--- src/rtl/pu_pkg.sv ---
// rtl/pu_pkg.sv - shared policy entry and checker state types
package pu_pkg;

   typedef struct packed {
      logic read;
      logic write;
   } policy_entry_t;

   typedef enum logic [1:0] {
      IDLE,
      CHECK,
      FWD,
      ERR
   } pu_chk_state_t;

endpackage

--- src/rtl/pu_policy_table.sv ---
// rtl/pu_policy_table.sv - registered per-region permission table
// One write port, one combinational read port; reset leaves every region deny-all.
module pu_policy_table
   import pu_pkg::*;
#(
   parameter int NUM_REGIONS = 8,
   localparam int IDX_W = $clog2(NUM_REGIONS)
) (
   input  logic             clk_i,
   input  logic             rst_i,
   input  logic             we_i,
   input  logic [IDX_W-1:0] widx_i,
   input  policy_entry_t    wdata_i,
   input  logic [IDX_W-1:0] ridx_i,
   output policy_entry_t    rdata_o
);

   policy_entry_t entries_q [NUM_REGIONS];
   policy_entry_t entries_d [NUM_REGIONS];

   always_comb begin
      entries_d = entries_q;
      if (we_i) begin
         entries_d[widx_i] = wdata_i;
      end
   end

   // Reset takes priority, so a write strobe during reset is dropped.
   always_ff @(posedge clk_i) begin
      if (rst_i) begin
         for (int i = 0; i < NUM_REGIONS; i++) begin
            entries_q[i] <= '0;
         end
      end else begin
         entries_q <= entries_d;
      end
   end

   // Reads the registered value, so a same-cycle write is seen only afterwards.
   assign rdata_o = entries_q[ridx_i];

endmodule

--- config.mk ---
export PLATFORM = ihp-sg13g2
export DESIGN_NAME = pu_policy_table
export DESIGN_NICKNAME = d
export VERILOG_FILES = /design/src/rtl/pu_pkg.sv /design/src/rtl/pu_policy_table.sv
export SDC_FILE = /design/constraint.sdc
export NUM_CORES = 1
export LEC_CHECK = 0
export ABC_AREA = 1
export ABC_CLOCK_PERIOD_IN_PS = 1600
export BUFFER_PORTS_ARGS = -buffer_cell sg13g2_buf_4
export CAP_MARGIN = 20
export CELL_PAD_IN_SITES_DETAIL_PLACEMENT = 1
export CELL_PAD_IN_SITES_GLOBAL_PLACEMENT = 2
export CORE_MARGIN = 22
export CORE_UTILIZATION = 40
export CTS_BUF_LIST = sg13g2_buf_4
export DETAILED_ROUTE_END_ITERATION = 10
export HOLD_SLACK_MARGIN = 0.12
export PLACE_DENSITY_LB_ADDON = 0.05
export SETUP_SLACK_MARGIN = 0.15
export SLEW_MARGIN = 20
export SYNTH_ARGS = -nofsm -noshare
export SYNTH_HDL_FRONTEND = slang
export SYNTH_SLANG_ARGS = --single-unit
--- constraint.sdc ---
create_clock -name clk_i -period 1.6 [get_ports clk_i]
set_clock_uncertainty 0.2 [all_clocks]
set_input_delay 0 -clock clk_i [delete_from_list [all_inputs] [get_ports clk_i]]
set_output_delay 0 -clock clk_i [all_outputs]
set_load 0.02 [all_outputs]
Yosys cells after proc, flatten, opt, wreduce, memory -nomap -nowiden
Cells that the tools add are included.

operators by class
  magnitude comparators = 3
  muxes and demuxes = 6
  bitwise operators = 2
  reductions and logical operators = 1

operator list
  cell                                                 count
  bitwise mux 16 bit                                   1
  >= comparator 4 bit (second input constant)          2
  inverter 3 -> 4 bit                                  2
  binary-select mux 2 bit (select 3 bit)               1
  demux 2 bit (select 3 bit)                           1
  two-way mux 2 bit                                    3
  < comparator 4 x 1 -> 1 bit (second input constant)  1
  logical AND 1 bit                                    1

storage, ports and cells
  output and inout port bits = 2
  register bits = 16
  word-level logic and storage cells = 28

Longest topological paths before layout
Gate-level depths: netlist of run 1.

  depth in word-level cells = 6
  depth in mapped cells = 7

Worst setup path after synthesis of run 1
No wires, ideal clock.

  kind = reg2out
  start = reg entries_q[8] (netlist name)
  end = out rdata_o[0] (netlist name)
  data required time = 1.400 ns
  cell stages (with the launch flop) = 7
  buffers on the path = 0
  arrival time = 0.474 ns
  path slack = 0.926 ns
  cell sequence = dfrbpq_1 -> nor2_1 -> nor2b_1 -> nand2_1 -> nand2_1 -> nand2_1 -> nand2_1

RTL lines
  what                    RTL line               source
  from (decl)             pu_policy_table.sv:18  policy_entry_t entries_q [NUM_REGIONS];
  from (signal assigned)  pu_policy_table.sv:35  entries_q <= entries_d;
  to (decl)               pu_policy_table.sv:15  output policy_entry_t rdata_o

Worst setup path in the final report of run 1
  start = in widx_i[0]
  end = reg entries_q[8] (netlist name)

between the ends
  longest elaborated chain between the ends = 6

RTL lines
  what                                                                                      RTL line               source
  from (decl)                                                                               pu_policy_table.sv:12  input logic [IDX_W-1:0] widx_i,
  inverter 3 -> 4 bit (implied by the code) *                                               pu_policy_table.sv:24  entries_d[widx_i] = wdata_i;
  >= comparator 4 bit (implied by the code) or < comparator 4 x 1 -> 1 bit (tied branches)  pu_policy_table.sv:24
  logical AND 1 bit (implied by the code)                                                   pu_policy_table.sv:24
  two-way mux 2 bit (implied by the code)                                                   pu_policy_table.sv:24
  demux 2 bit (select 3 bit) *                                                              pu_policy_table.sv:24
  bitwise mux 16 bit *                                                                      pu_policy_table.sv:24

Mark *: on every way between the ends. The rest lies on a longest branch, timed or not.
A chain may end at the register's enable or synchronous reset.

==> results of run 1 <==
-- cells by family (layout without fill, tap and decap cells) --
group                  count (synthesis)  after routing  synth area share [%]
buffers and inverters                 25             58                  9.47
AOI/OAI and AO/OA                      2              2                 0.947
and+or+nand+nor                      100            100                  48.3
other                                  1             16                 0.379
DFF                                   16             16                  40.9
-- placed cells by master (no fill, tap or decap), drive strengths merged, types with 4 or more instances in the layout --
cell type and count:
inv 23, nor2 34, buf 20, dfrbpq 16, nand3 4, nand2b 4, dlygate4sd3 15, tiehi 16
nor3 16, nand2 40
-- worst min-delay path, delay by kind of cell (launching register included) --
kind,cells,cell delay [ns]
DFF,1,0.18
and+or+nand+nor,2,0.10
-- power by group through the flow --
stage / Clock (mW) / Combinational, mW / Sequential, mW
after global routing: 0.228 / 0.130 / 0.562
final: 0.208 / 0.117 / 0.562
after CTS: 0.213 / 0.116 / 0.562
after global placement: 0 / 0.0951 / 0.567
after floorplan: 0 / 0.0604 / 0.566
after detailed placement: 0 / 0.0974 / 0.568
-- per-layer routing --
metal	up-vias	global-route usage, %	part of all wire [%]
Metal1	530	-	-
Metal2	417	12.0	52
Metal3	9	7.41	46
Metal4	0	0.154	2.6
Metal5	-	0	0
-- worst paths after layout --
kind                                                    to  slack [ns]  cells after the start
worst max-delay path             entries_q[8]$_SDFFE_PP0P_        0.21                      7
worst min-delay path            entries_q[11]$_SDFFE_PP0P_        0.12                      2
worst max register to register   entries_q[8]$_SDFFE_PP0P_        0.55                      3
worst min register to register  entries_q[11]$_SDFFE_PP0P_        0.12                      2
-- cell type report --
cell class,count,share of cell area (%)
clock buffers,5,2.90
tie cells,16,4.64
repair buffers,30,17.6
multi-input cells,102,37.7
inverters,23,5.73
flip-flops and latches,16,31.3
-- stage by stage --
stage / util (%) / setup slack (ns)
finish: 53.2 / 0.206
global route: 53.2 / 0.152
CTS: 53.0 / 0.218
floorplan: - / 0.926
detailed placement: 46.3 / 0.671
global placement: 46.3 / 0.696
-- repair_timing --
| item | in CTS | in global routing |
|---|---|---|
| setup buffers | 0 | 1 |
| endpoints found under the hold margin | 18 | 0 |
| hold buffers | 15 | 0 |
| endpoints found under the setup margin | 0 | 1 |
==> flow_summary.toml, run 1 <==
[run_status]
outcome = "finished, final reports clean"

[global_routing]
grt_first_pass_wirelength_microns = 6520
grt_usage_pct = 4.74
first_global_vias = 1101
grt_start_max_net_pins = 9
grt_antenna_before_repair = 0
global_route.overflow_total = 0

[synthesis]
synthTopCellsByArea = "sg13g2_dfrbpq_1 (41%), sg13g2_nand2_1 (14%), sg13g2_nor3_2 (14%)"
ys_ff_latch = 16
syn_avg_cell_area_sq_um = 13.3
synth_ff_type = "sg13g2_dfrbpq_1"
yosysUniqueCellTypes = 16
postSynthCellCount = 144
synth_top_area_share_pct = 40.9
ys_seq_area_share_pct = 40.9
syn_area_sq_um = 1920
synth_top_cells_by_count = "sg13g2_nand2_1 (38), sg13g2_nor2_1 (26), sg13g2_dfrbpq_1 (16), sg13g2_nor3_2 (16), sg13g2_inv_1 (15)"
synthDominantAreaCellType = "sg13g2_dfrbpq_1"
most_frequently_used_cell_type_in_the_post_synthesis_netlist = "sg13g2_nand2_1"
synthesis.yosys.warnings = 1

[worst_setup_path]
timing.critical_path.buf_inv = 3
worst-setup-path-type = "in2reg"
worst_path_max_delay_cell = "sg13g2_dlygate4sd3_1"
worstReg2RegStart = "entries_q[8]$_SDFFE_PP0P_"
critPathMaxStageDelay_ns = 0.39
setup.worst_path.start_class = "input port"
critical_path.endpoint_type = "register"
startpoint = "widx_i[0]"
cp_max_fo = 4
critPathArrivalTime_ns = 1.25
crit_path_cell_trace = "dlygate4sd3_1, buf_4, nand2_2, nor3_2, nor2_1, dlygate4sd3_1, nor3_2"
critical-path-top-delay-family = "buffers and inverters"
timing.critical_path.required_ns = 1.45

[route]
drt.antenna.violating_nets = 0
drcViolationCount = 0
routed_wire_length_per_instance_microns = 19.8
wirelength_metal2_microns = 1970
vias = 956
wirelength_microns = 3790
drtPass1Iterations = 4
drt_iter0_drc = 32
wl_metal3_microns = 1730
metal4_wirelength_from_detailed_routing_microns = 97
post_detailed_route_via_to_cell_ratio = 4.98

[layout]
fillers = 347
final_nets = 205
largest_register_ff_count = 16
diodes = 0
seq_area_sq_um = 784
postLayoutCellArea_sq_um = 2500
layout.cells.non_filler = 192
layout_top_registers = "entries_q: 16 flops"
max_flop_register = "entries_q"
drive_gt1_share_pct = 26.6
area_of_combinational_cells_with_multiple_inputs_sq_um = 943
areaGrowthSynthToFinish_pct = 30.5

[floorplan]
top_level_ports = 13
fp-row-count = 18
die-width_microns = 113
num_tap_cells = 0
die_area_sq_um = 12800
die_y_microns = 113
core_sq_um = 4700
floorplan.initialDensity_pct = 40.7

[place]
placed_cells_incl_taps = 171
place.gp.congestion = 0.481
postPlaceCellArea_sq_um = 2180
port_buffers = 12
place_hpwl_microns = 2980

[power_and_ir_drop]
comb_power_share_pct = 13.2
total_leakage_power_nw = 130
power.clock.fraction_pct = 23.4
internal_power_uw = 726
seqPwrFrac_pct = 63.4
max-vdd-ir-drop_uv = 3550
power.density_nw_per_um2 = 354
totalPowerFinal_uw = 886
power.switching_fraction_pct = 18.0
psw_uw = 160

[job]
max_cap_viols = 0

[timing]
slew-limit-headroom_pct = 92.7
setup_viol_count_final = 0
fin_crit_sh_pct = 87.1
whs_ns = 0.116
timing_hold_violations_final = 0
final_max_slew_violation_count = 0
rsz0062_at_grt = "no"
worst-slew-pin-transition_ns = 0.182
clock.fmax_mhz = 717
timing.setup.tns_ns = 0
drv_fanout = 0
fin_crit_ns = 1.39

[clock_tree]
postCtsResizedCells = 0
numCtsBuffers = 5
clkTransAtPathRegs_ns = 0.04
buffer_depth_of_the_longest_clock_path = 2
clock_tree.root_cell = "sg13g2_buf_4"
cts_num_sinks = 16
clk_latency_ns = 0.18
cts_tree = "built"
h-tree-depth = 2

[min_path]
min-delay-start = "entries_q[11]$_SDFFE_PP0P_"
min_path_type = "reg2reg"
No activity file was read; power rests on OpenSTA's default activity.
==> inputs of run 2 (changes only) <==
--- a/config.mk
+++ b/config.mk
@@ -7,7 +7,6 @@
 export LEC_CHECK = 0
 export ABC_AREA = 1
 export ABC_CLOCK_PERIOD_IN_PS = 1600
-export BUFFER_PORTS_ARGS = -buffer_cell sg13g2_buf_4
 export CAP_MARGIN = 20
 export CELL_PAD_IN_SITES_DETAIL_PLACEMENT = 1
 export CELL_PAD_IN_SITES_GLOBAL_PLACEMENT = 2
@@ -15,8 +14,9 @@
 export CORE_UTILIZATION = 40
 export CTS_BUF_LIST = sg13g2_buf_4
 export DETAILED_ROUTE_END_ITERATION = 10
+export DONT_BUFFER_PORTS = 1
 export HOLD_SLACK_MARGIN = 0.12
-export PLACE_DENSITY_LB_ADDON = 0.05
+export PLACE_DENSITY = 0.89
 export SETUP_SLACK_MARGIN = 0.15
 export SLEW_MARGIN = 20
 export SYNTH_ARGS = -nofsm -noshare
==> run 2 against run 1 <==
Flip-flop and latch count stayed put. Global-route usage increased by 0.058 points. Non-clock buffer count shrank 9. Via count shrank 5.4%. Combinational power is 11% lower. First-iteration DRC count shrank 28%. Worst setup slack got worse by 0.0074 ns. Utilization shrank 2.3 points. Highest routed layer unchanged. Count of clock-buffer cells in the layout unchanged.
==> flow_summary.toml, run 2 (synthesis results as in run 1) <==
[run_status]
outcome = "finished, final reports clean"

[floorplan]
num_tap_cells = 0
top_level_ports = 13
die_area_sq_um = 12800
die-width_microns = 113
die_y_microns = 113
core_sq_um = 4700
floorplan.initialDensity_pct = 40.7
fp-row-count = 18

[timing]
timing_hold_violations_final = 0
timing.setup.tns_ns = 0
fin_ws_ns = 0.198
clock.fmax_mhz = 713
final_max_slew_violation_count = 0
worst-slew-pin-transition_ns = 0.238
rsz0062_at_grt = "no"
slew-limit-headroom_pct = 90.5
fin_crit_sh_pct = 87.6
setup_viol_count_final = 0
fin_crit_ns = 1.40
drv_fanout = 0

[place]
place_worst_setup_slack_ns = 0.824
place_hpwl_microns = 2850
place.gp.congestion = 0.495
port_buffers = 0

[layout]
layout.cells.most_common = "sg13g2_nand2_1"
most-common-layout-cells = "sg13g2_nand2_1 (38), sg13g2_nor2_1 (26), sg13g2_dlygate4sd3_1 (19)"
final_nets = 196
fillers = 346
areaGrowthSynthToFinish_pct = 24.8
diodes = 0
seq_area_sq_um = 784
max_flop_register = "entries_q"
area_of_combinational_cells_with_multiple_inputs_sq_um = 943
layout_top_registers = "entries_q: 16 flops"
drive_gt1_share_pct = 21.3
largest_register_ff_count = 16

[clock_tree]
cts_tree = "built"
numCtsBuffers = 5
cts_num_sinks = 16
h-tree-depth = 2
clkTransAtPathRegs_ns = 0.04
buffer_depth_of_the_longest_clock_path = 2
clock_tree.root_cell = "sg13g2_buf_4"
clk_latency_ns = 0.18

[worst_setup_path]
cp_max_fo = 4
worst-setup-path-type = "in2reg"
rr_endpoint = "entries_q[13]$_SDFFE_PP0P_"
critical_path.endpoint_type = "register"
regToRegSetupSlack_ns = 0.57
critPathArrivalTime_ns = 1.26
setup.worst_path.start_class = "input port"
startpoint = "widx_i[0]"
setup.worst_path.end = "entries_q[5]$_SDFFE_PP0P_"
timing.critical_path.required_ns = 1.46
worstReg2RegStart = "entries_q[13]$_SDFFE_PP0P_"
r2r_cells = 3

[route]
post_detailed_route_via_to_cell_ratio = 4.94
vias = 904
drt_iter0_drc = 23
wirelength_microns = 3910
routed_wire_length_per_instance_microns = 21.4
drcViolationCount = 0
drtPass1Iterations = 4
drt.antenna.violating_nets = 0

[power_and_ir_drop]
power.density_nw_per_um2 = 363
max-vdd-ir-drop_uv = 2890
total_leakage_power_nw = 137

[global_routing]
grt_start_max_net_pins = 10
grt_first_pass_wirelength_microns = 6430
global_route.overflow_total = 0
first_global_vias = 1027
grt_usage_pct = 4.79
grt_antenna_before_repair = 0

[job]
max_cap_viols = 0

[min_path]
min_path_type = "reg2reg"
-- run 2: where the power goes --
group          switching (mW)  internal (mW)
Combinational          0.0590         0.0446
Clock                  0.0890          0.114
Sequential            0.00410          0.557
Total                   0.152          0.716
-- run 2: area by class of cell --
class                   instances  share of cell area, %
multi-input cells             102                   39.5
inverters                      23                   5.99
flip-flops and latches         16                   32.8
clock buffers                   5                   3.03
repair buffers                 21                   13.9
tie cells                      16                   4.86
-- run 2: critical path, stage by stage --
cell                  delay [ns]
sg13g2_dlygate4sd3_1        0.41
sg13g2_nand2_2              0.12
sg13g2_nor3_2               0.19
sg13g2_inv_2                0.07
sg13g2_nor2_2               0.04
sg13g2_dlygate4sd3_1        0.38
sg13g2_nor3_2               0.04
-- run 2: layer usage --
layer,wire [microns],global-route usage (%),up-vias
Metal2,2260,13.4,389
Metal3,1620,6.70,4
Metal4,26,0,0
Metal5,0,0,-
Metal1,-,-,511
-- run 2: worst min path at each step --
stage	from	to	slack [ns]	cells after the start
after global routing	entries_q[6]$_SDFFE_PP0P_	entries_q[6]$_SDFFE_PP0P_	0.14	2
final	entries_q[7]$_SDFFE_PP0P_	entries_q[7]$_SDFFE_PP0P_	0.12	2
after global placement	rst_i	entries_q[13]$_SDFFE_PP0P_	-0.14	1
after detailed placement	rst_i	entries_q[12]$_SDFFE_PP0P_	-0.14	1
after CTS	entries_q[7]$_SDFFE_PP0P_	entries_q[7]$_SDFFE_PP0P_	0.12	2
after floorplan	wdata_i[0]	entries_q[0]$_SDFFE_PP0P_	-0.09	2
-- run 2: what timing repair did --
action / CTS / global route
hold endpoints to repair: 18 / 1
endpoints found under the setup margin: 0 / 3
gates resized for setup: 0 / 1
setup buffers: 0 / 0
hold buffers: 19 / 1
-- run 2: per-stage QoR --
step	instances	hold slack [ns]	cell area, sq um	utilization, %	power, mW
after floorplan	159	-0.0870	2020	-	0.626
after global placement	157	-0.137	1990	42.2	0.629
after detailed placement	157	-0.136	1990	42.2	0.632
after CTS	181	0.121	2370	50.4	0.873
after global routing	183	0.141	2390	50.8	0.908
final	183	0.116	2390	50.8	0.869
==> inputs of run 3 (changes only) <==
--- a/config.mk
+++ b/config.mk
@@ -5,7 +5,6 @@
 export SDC_FILE = /design/constraint.sdc
 export NUM_CORES = 1
 export LEC_CHECK = 0
-export ABC_AREA = 1
 export ABC_CLOCK_PERIOD_IN_PS = 1600
 export CAP_MARGIN = 20
 export CELL_PAD_IN_SITES_DETAIL_PLACEMENT = 1
@@ -16,7 +15,7 @@
 export DETAILED_ROUTE_END_ITERATION = 10
 export DONT_BUFFER_PORTS = 1
 export HOLD_SLACK_MARGIN = 0.12
-export PLACE_DENSITY = 0.89
+export PLACE_DENSITY = 0.83
 export SETUP_SLACK_MARGIN = 0.15
 export SLEW_MARGIN = 20
 export SYNTH_ARGS = -nofsm -noshare
==> run 3 against run 2 <==
Die area fell by 10%. Clock power barely moved. Sequential share of layout area rose by 5.0 points. Final area fell by 13%. Combinational power fell by 20%. Count of clock-buffer cells in the layout did not move. Worst hold slack barely moved. Sequential power fell by 1%. Worst setup slack improved by 0.0016 ns.
==> flow_summary.toml, run 3 <==
[run_status]
outcome = "finished, final reports clean"

[synthesis]
synthesis.yosys.warnings = 1
synth_top_area_share_pct = 48.8
synthDominantAreaCellType = "sg13g2_dfrbpq_1"
ys_ff_latch = 16
syn_area_sq_um = 1610
synth_ff_type = "sg13g2_dfrbpq_1"
yosysUniqueCellTypes = 19
syn_avg_cell_area_sq_um = 18.7
synthTopCellsByArea = "sg13g2_dfrbpq_1 (49%), sg13g2_mux4_1 (9.5%), sg13g2_a21oi_1 (7.9%)"
most_frequently_used_cell_type_in_the_post_synthesis_netlist = "sg13g2_dfrbpq_1"
postSynthCellCount = 86
synth_top_cells_by_count = "sg13g2_dfrbpq_1 (16), sg13g2_a21oi_1 (14), sg13g2_o21ai_1 (14)"
ys_seq_area_share_pct = 48.8

[route]
post_detailed_route_via_to_cell_ratio = 6.03
drtPass1Iterations = 3
wirelength_microns = 3390
drt.antenna.violating_nets = 0
drt_iter0_drc = 34
routed_wire_length_per_instance_microns = 27.1
drcViolationCount = 0
vias = 754

[clock_tree]
clkTransAtPathRegs_ns = 0.04
h-tree-depth = 2
buffer_depth_of_the_longest_clock_path = 2
cts_tree = "built"
clk_latency_ns = 0.18
numCtsBuffers = 5
clock_tree.root_cell = "sg13g2_buf_4"
cts.repair_timing.setup_buffer_count = 0
cts_num_sinks = 16

[layout]
areaGrowthSynthToFinish_pct = 29.4
most-common-layout-cells = "sg13g2_dlygate4sd3_1 (19), sg13g2_dfrbpq_1 (16), sg13g2_tiehi (16)"
drive_gt1_share_pct = 8.80
diodes = 0
layout.cells.most_common = "sg13g2_dlygate4sd3_1"
max_flop_register = "entries_q"
largest_register_ff_count = 16
layout_top_registers = "entries_q: 16 flops"
final_nets = 138
layout.cells.non_filler = 125

[worst_setup_path]
setup.worst_path.start_class = "input port"
critical_path.endpoint_type = "register"
timing.critical_path.required_ns = 1.47
critPathArrivalTime_ns = 1.27
cp_max_fo = 8
worst-setup-path-type = "in2reg"

[floorplan]
top_level_ports = 13
core_sq_um = 3800
num_tap_cells = 0
floorplan.initialDensity_pct = 42.2
die_area_sq_um = 11500
die_y_microns = 107
die-width_microns = 107
fp-row-count = 16

[timing]
fin_crit_sh_pct = 87.5
clock.fmax_mhz = 714
timing.setup.tns_ns = 0
final_max_slew_violation_count = 0
slew-limit-headroom_pct = 92.0
rsz0062_at_grt = "yes"
worst-slew-pin-transition_ns = 0.200
drv_fanout = 0
setup_viol_count_final = 0
fin_crit_ns = 1.40
timing_hold_violations_final = 0

[place]
port_buffers = 0
place.gp.congestion = 0.520
place_hpwl_microns = 2380
placed_cells_incl_taps = 96

[global_routing]
grt_usage_pct = 4.36
grt_antenna_before_repair = 0
grt_start_max_net_pins = 17
grt_first_pass_wirelength_microns = 5180
first_global_vias = 787
global_route.overflow_total = 0

[min_path]
min_path_type = "reg2reg"

[power_and_ir_drop]
total_leakage_power_nw = 107
totalPowerFinal_uw = 843
max-vdd-ir-drop_uv = 1320
power.density_nw_per_um2 = 406

[job]
max_cap_viols = 0
[run 3: changes by cell type after synthesis, moves of 3 or more]
| cell | before | now |
|---|---|---|
| sg13g2_nand3_1 | 4 | 12 |
| sg13g2_nand4_1 | 0 | 3 |
| sg13g2_a21oi_1 | 2 | 14 |
| sg13g2_nor2_1 | 26 | 1 |
| sg13g2_mux2_1 | 0 | 4 |
| sg13g2_inv_2 | 7 | 0 |
| sg13g2_nor2_2 | 8 | 0 |
| sg13g2_nor3_2 | 16 | 0 |
| sg13g2_nand2_1 | 38 | 2 |
| sg13g2_o21ai_1 | 0 | 14 |
| sg13g2_inv_1 | 15 | 0 |
| sg13g2_mux4_1 | 0 | 4 |
[run 3: layer usage]
| metal | vias up | wire length (microns) | GRT usage [%] |
|---|---|---|---|
| Metal4 | 0 | 15 | 0 |
| Metal5 | - | 0 | 0 |
| Metal3 | 4 | 1650 | 7.12 |
| Metal1 | 397 | - | - |
| Metal2 | 353 | 1730 | 10.8 |
[run 3: through the flow]
step / setup slack [ns] / utilization [%] / instance area, sq um / hold slack [ns]
floorplan: 0.827 / - / 1710 / -0.147
global placement: 0.780 / 43.2 / 1640 / -0.139
detailed placement: 0.783 / 43.2 / 1640 / -0.138
CTS: 0.177 / 53.3 / 2030 / 0.121
global route: 0.147 / 54.6 / 2080 / 0.140
finish: 0.200 / 54.6 / 2080 / 0.116
[run 3: cell type report]
type / instances / area [sq um]
Clock buffer: 5 / 72.6
Fill cell: 256 / 1730
Multi-Input combinational cell: 64 / 748
Sequential cell: 16 / 784
Tie cell: 16 / 116
Timing Repair Buffer: 24 / 357
[run 3: worst max-delay path: stages]
cell and delay, ns:
sg13g2_dlygate4sd3_1 0.40, sg13g2_buf_2 0.13, sg13g2_or2_2 0.16, sg13g2_o21ai_1 0.10
sg13g2_a21oi_1 0.09, sg13g2_dlygate4sd3_1 0.39
[run 3: path summary, 6_finish.rpt]
check | from | endpoint | slack (ns) | cells past startpoint
hold / removal | entries_q[4]$_SDFFE_PP0P_ | entries_q[4]$_SDFFE_PP0P_ | 0.12 | 2
hold reg to reg | entries_q[4]$_SDFFE_PP0P_ | entries_q[4]$_SDFFE_PP0P_ | 0.12 | 2
setup reg to reg | entries_q[12]$_SDFFE_PP0P_ | entries_q[12]$_SDFFE_PP0P_ | 0.57 | 3
setup / recovery | widx_i[1] | entries_q[12]$_SDFFE_PP0P_ | 0.20 | 6
[run 3: timing repair]
action | in CTS | in global routing
resized for setup | 0 | 4
hold buffers | 19 | 1
endpoints found under the setup margin | 0 | 6
endpoints found under the hold margin | 18 | 3
[run 3: kinds of logic (layout without fill, tap and decap cells)]
logic type             count (synthesis)  after routing  synth area share, %
and+or+nand+nor                       28             28                 16.5
buffers and inverters                  5             29                 4.41
AOI/OAI and AO/OA                     28             28                 15.8
DFF                                   16             16                 48.8
muxes                                  8              8                 14.0
other                                  1             16                0.452
[run 3: power breakdown]
group          internal (mW)  switching (mW)
combinational         0.0451          0.0382
clock                  0.114          0.0915
sequential             0.551         0.00322
